--- config.mk ---
export PLATFORM = ihp-sg13g2
export DESIGN_NAME = rr_warp_arbiter
export DESIGN_NICKNAME = d
export VERILOG_FILES = /design/src/rtl/rr_warp_arbiter.sv
export SDC_FILE = /design/constraint.sdc
export NUM_CORES = 1
export LEC_CHECK = 0
export CAP_MARGIN = 20
export CORE_MARGIN = 22
export CORE_UTILIZATION = 30
export DETAILED_ROUTE_END_ITERATION = 16
export DONT_BUFFER_PORTS = 1
export SETUP_SLACK_MARGIN = 0.5
export SLEW_MARGIN = 20
export SYNTH_ARGS = -nofsm -noshare
export SYNTH_HDL_FRONTEND = slang
export SYNTH_SLANG_ARGS = --single-unit
--- constraint.sdc ---
create_clock -name clk -period 5.13 [get_ports clk]
set_input_delay 0.513 -clock clk [delete_from_list [all_inputs] [get_ports clk]]
set_output_delay 0.513 -clock clk [all_outputs]
set_load 0.05 [all_outputs]
--- src/rtl/rr_warp_arbiter.sv ---
`default_nettype none
// +------------------------------------------------------------------------+
// | rr_warp_arbiter: 8-warp round-robin issue arbiter with held grant.       |
// | Optional per-warp acceptance counters under macro ARB_GRANT_CNT_EN.      |
// | Revision: 1.0                                                            |
// +------------------------------------------------------------------------+
module rr_warp_arbiter (
  input  logic       clk,
  input  logic       rst_n,
  input  logic [7:0] req,
  input  logic       flush,
  input  logic       grant_ready,
  output logic       grant_valid,
  output logic [7:0] grant,
  output logic [2:0] grant_id,
  output logic [7:0] mr_req
`ifdef ARB_GRANT_CNT_EN
  ,
  output logic [63:0] grant_cnt
`endif
);

  typedef enum logic [0:0] {
    ST_IDLE = 1'b0,
    ST_HOLD = 1'b1
  } state_e;

  state_e     state_q, state_d;
  logic [7:0] grant_q, grant_d;
  logic [2:0] grant_id_q, grant_id_d;
  logic [7:0] mr_req_q, mr_req_d;

  logic        accept;
  logic [7:0]  arb_ptr;
  logic [7:0]  arb_req;
  logic [2:0]  ptr_idx;
  logic [2:0]  start_idx;
  logic [15:0] rot_dbl;
  logic [7:0]  rot_req;
  logic        win_found;
  logic [2:0]  win_off;
  logic [2:0]  win_idx;
  logic [7:0]  win_onehot;

  assign accept = (state_q == ST_HOLD) && grant_ready;

  // On acceptance the pointer advances to the accepted warp and that warp
  // sits out the very next arbitration.
  assign arb_ptr = accept ? grant_q : mr_req_q;
  assign arb_req = accept ? (req & ~grant_q) : req;

  always_comb begin
    ptr_idx = 3'd0;
    for (int i = 0; i < 8; i++) begin
      if (arb_ptr[i]) ptr_idx = 3'(i);
    end
  end

  assign start_idx = ptr_idx + 3'd1;
  assign rot_dbl   = {arb_req, arb_req} >> start_idx;
  assign rot_req   = rot_dbl[7:0];

  always_comb begin
    win_found = 1'b0;
    win_off   = 3'd0;
    for (int i = 7; i >= 0; i--) begin
      if (rot_req[i]) begin
        win_found = 1'b1;
        win_off   = 3'(i);
      end
    end
  end

  assign win_idx    = win_off + start_idx;
  assign win_onehot = 8'd1 << win_idx;

  always_comb begin
    state_d    = state_q;
    grant_d    = grant_q;
    grant_id_d = grant_id_q;
    mr_req_d   = mr_req_q;
    case (state_q)
      ST_IDLE: begin
        if (win_found) begin
          state_d    = ST_HOLD;
          grant_d    = win_onehot;
          grant_id_d = win_idx;
        end
      end
      ST_HOLD: begin
        if (grant_ready) begin
          mr_req_d = grant_q;
          if (win_found) begin
            grant_d    = win_onehot;
            grant_id_d = win_idx;
          end else begin
            state_d    = ST_IDLE;
            grant_d    = 8'd0;
            grant_id_d = 3'd0;
          end
        end
      end
      default: begin
        state_d    = ST_IDLE;
        grant_d    = 8'd0;
        grant_id_d = 3'd0;
      end
    endcase
    // Flush drops the pending grant but a same-cycle acceptance still moves the pointer.
    if (flush) begin
      state_d    = ST_IDLE;
      grant_d    = 8'd0;
      grant_id_d = 3'd0;
    end
  end

  always_ff @(posedge clk or negedge rst_n) begin
    if (!rst_n) begin
      state_q    <= ST_IDLE;
      grant_q    <= 8'd0;
      grant_id_q <= 3'd0;
      mr_req_q   <= 8'b1000_0000;
    end else begin
      state_q    <= state_d;
      grant_q    <= grant_d;
      grant_id_q <= grant_id_d;
      mr_req_q   <= mr_req_d;
    end
  end

  assign grant_valid = (state_q == ST_HOLD);
  assign grant       = grant_q;
  assign grant_id    = grant_id_q;
  assign mr_req      = mr_req_q;

`ifdef ARB_GRANT_CNT_EN
  for (genvar g = 0; g < 8; g++) begin : g_cnt
    logic [7:0] cnt_q, cnt_d;

    always_comb begin
      cnt_d = cnt_q;
      if (accept && grant_q[g] && (cnt_q != 8'hFF)) cnt_d = cnt_q + 8'd1;
    end

    always_ff @(posedge clk or negedge rst_n) begin
      if (!rst_n) cnt_q <= 8'd0;
      else        cnt_q <= cnt_d;
    end

    assign grant_cnt[8*g +: 8] = cnt_q;
  end
`endif

endmodule
`default_nettype wire

==> results by group <==
Status
  • Outcome: finished clean

Logic synthesis
  • Sequential cell area fraction in the yosys report: 29.8%
  • Net count of the mapped netlist: 236
  • Post-synthesis instance area: 0.00329 mm^2
  • Register bit count reported by yosys: 20
  • Mean cell area of the mapped netlist: 14.7 um^2
  • Number of synthesis warnings: 1
  • Cell variety after synth: 35
  • Synthesized instance count: 224

Setup path
  • Reg2Reg Launch Point: grant_valid
  • Crit path DAT: 3360 ps
  • Critical Path End: grant[7]
  • Required time worst endpoint: 5180 ps
  • CP Launch Point: grant_valid
  • Setup crit start kind: register
  • Largest driver fanout on the critical path: 8
  • Endpoint kind of the worst setup timing path: register
  • RR Endpoint: grant[7]
  • Length in cells of the worst reg-to-reg path: 14
  • Crit Path Category: register to register
  • R2r setup slk: 1830 ps

CTS
  • Clock latency reported for the late side of the worst-skew pair: 190 ps
  • Number of post-CTS setup repair buffers: 0
  • CTS clk-pin slew, worst paths: 40 ps
  • Number of sinks handled by clock tree synthesis: 20
  • CTS tree: done
  • Number of buffers created by CTS: 5
  • Post-cts sizing count: 0
  • # H-tree levels: 2
  • Post-CTS Hold Fix Bufs: 0
  • CTS root buf: buf_4
  • Max Buffers Root-to-Sink: 2

Route
  • Drt first-iter violations: 64
  • Count of vias placed by the detailed router: 1708
  • Post-detailed-route wirelength per cell: 31.1 um
  • Number of search-and-repair iterations in the first detailed-routing pass: 4
  • Total length of routed wires: 7190 um
  • Antenna Violating Nets Remaining: 0
  • Drt drc: 0
  • Via density: 7.39

Power
  • Static leakage: 471 nW
  • Peak supply drop: 1.80 mV
  • Areal power density over the cells: 362 mW/mm^2
  • Sw power: 542 uW
  • Switching Share: 45.6%
  • Portion of total power attributed to the clock network: 6.0%
  • Cell internal power dissipation: 646 uW
  • Seq pwr share: 29.5%
  • Logic gate share of total power: 64.5%

STA
  • Remaining max-slew budget at the tightest pin: 77.0%
  • Least setup slack across all paths after layout: 1830 ps
  • Sum of negative setup slack: 0 ps
  • Final critical-path share of the clock period: 64.4%
  • Max-slew violation total from the final report: 0
  • Actual transition at the worst max-transition pin: 578 ps
  • Maximum clock skew at final layout: 5.14 ps
  • Setup repair after global routing missed its margin: false
  • Count of endpoints failing setup in the final report: 0
  • Pins over their fanout limit: 0
  • Endpoints failing hold: 0
  • Time the worst path needs with I/O delays and setup: 3300 ps
  • Highest Clock Rate: 0.303 GHz

Global routing
  • Tot GR Track Use: 4.50%
  • Antenna violations before repair: 0
  • Grt total ovfl: 0
  • Largest net degree at the start of global routing: 21
  • Global-route wire length before repair: 11200 um
  • Number of global-route vias before repair: 1690

Finish
  • Final instance area: 0.00328 mm^2
  • Diode insertion count for antenna repair: 0
  • Commonest cells after routing, fill and taps aside: o21ai_1, nand2_1, dfrbpq_1
  • Area added between synthesis and finish: -0.276%
  • Fill count: 713
  • Register cell area after layout: 980 um^2
  • Share of cells above drive strength 1: 8.23%
  • Number of nets in the finished design: 245
  • Multi-input gate area: 0.00210 mm^2
  • Most common library cell in the layout ignoring fill and taps: o21ai_1

Die
  • # rows: 27
  • Tap cell count: 0
  • X dimension of the die: 149 um
  • Die height: 149 um
  • Num ports: 32
  • Die area: 0.0221 mm^2
  • Core box area: 0.0106 mm^2
  • Initial cell density of the core: 30.9%

Run
  • Max-cap violations: 0

Hold path
  • Class of the most critical hold timing path: primary input to register

Placed design
  • Port Buf Inserts: 0
  • Setup slack at placement: 1850 ps
  • Weighted congestion at the end of routability-driven global placement: 0.495
  • Sum of net half-perimeters after detailed placement: 5740 um
  • Post-Place Cell Area: 0.00321 mm^2
## sequential cells by signal, indices dropped and copies added, names as in the netlist
signal,cells
mr_req,8
grant_id,3
grant_valid,1
grant,8
## worst min path at each step
| stage | slack [ps] | cells past startpoint | to | start |
|---|---|---|---|---|
| 5_1_grt | 370 | 1 | grant_valid | flush |
| 3_5_place_dp | 440 | 2 | grant_id[2] | grant_id[2] |
| 2_1_floorplan | 400 | 2 | grant_id[2] | grant_id[2] |
| 6_report | 380 | 1 | grant_valid | flush |
| 4_1_cts | 370 | 1 | grant_valid | flush |
| 3_3_place_gp | 450 | 2 | grant_id[1] | grant_id[1] |
## cells by family (layout without fill, tap and decap cells)
logic type / after synthesis / in the layout / share of synthesized area, %
buf+inv: 18 / 25 / 6.46
simple gates: 104 / 104 / 28.0
compound gates: 55 / 55 / 17.5
mux: 21 / 21 / 15.6
xor+xnor: 6 / 6 / 2.65
flops: 20 / 20 / 29.8
## cells in the mapped netlist
cell type	number	area, um^2
xor2_1	2	29.0
a221oi_1	10	145
o21ai_1	28	254
a21o_1	1	12.7
mux4_1	6	229
mux2_2	6	120
nor2_1	18	131
and3_2	2	25.4
nor4_1	2	21.8
a21oi_1	8	72.6
mux2_1	9	163
xnor2_1	4	58.1
a22oi_1	7	75.9
nand3_1	10	90.7
or3_1	1	12.7
nor2b_1	7	63.5
buf_4	4	58.1
and2_1	5	45.4
buf_2	1	9.07
nor4_2	1	21.8
a21oi_2	1	14.5
nand2b_1	6	54.4
nand3b_1	3	38.1
inv_1	8	43.5
nand2_1	27	196
buf_8	4	94.3
nor3_1	9	81.6
and4_1	2	29.0
or2_1	6	54.4
and3_1	1	12.7
nor2_2	1	10.9
inv_2	1	7.26
dfrbpq_1	20	980
nand4_1	1	10.9
nand2_2	2	21.8
## metal layers
metal	track usage (%)	vias up	wire length, um
Metal5	0	-	0
Metal4	0.127	0	316
Metal3	6.96	40	3170
Metal2	11.5	817	3710
Metal1	-	851	-
## critical path, stage by stage (launching register included)
cell and delay, ps:
dfrbpq_1 400, nand2_2 160, buf_1 200, mux2_2 220, o21ai_1 150, a221oi_1 520, buf_1 290, mux4_1 290
nor2_1 120, nand4_1 170, o21ai_1 110, nor2b_1 200, buf_1 190, nand2_1 80, o21ai_1 60
## final cells by class
cell class	count	area share [%]
inverters	9	1.55
flip-flops and latches	20	29.9
multi-input cells	186	63.9
clock buffers	5	2.21
repair buffers	11	2.43
## metrics by stage
step,utilization [%],instances,hold WS [ps],power [mW]
finish,30.8,231,376,1.19
global route,30.8,231,370,1.27
CTS,30.8,231,372,1.19
global placement,30.2,226,448,1.11
detailed placement,30.2,226,442,1.12
floorplan,-,224,404,0.997
## power groups by stage
stage	Clock [mW]	Combinational (mW)	Sequential [mW]
2_1_floorplan	0	0.658	0.339
3_3_place_gp	0	0.755	0.356
3_5_place_dp	0	0.761	0.356
4_1_cts	0.0725	0.763	0.353
5_1_grt	0.0776	0.839	0.356
6_report	0.0717	0.766	0.350
Note: power is estimated with default switching activity, not from simulation.
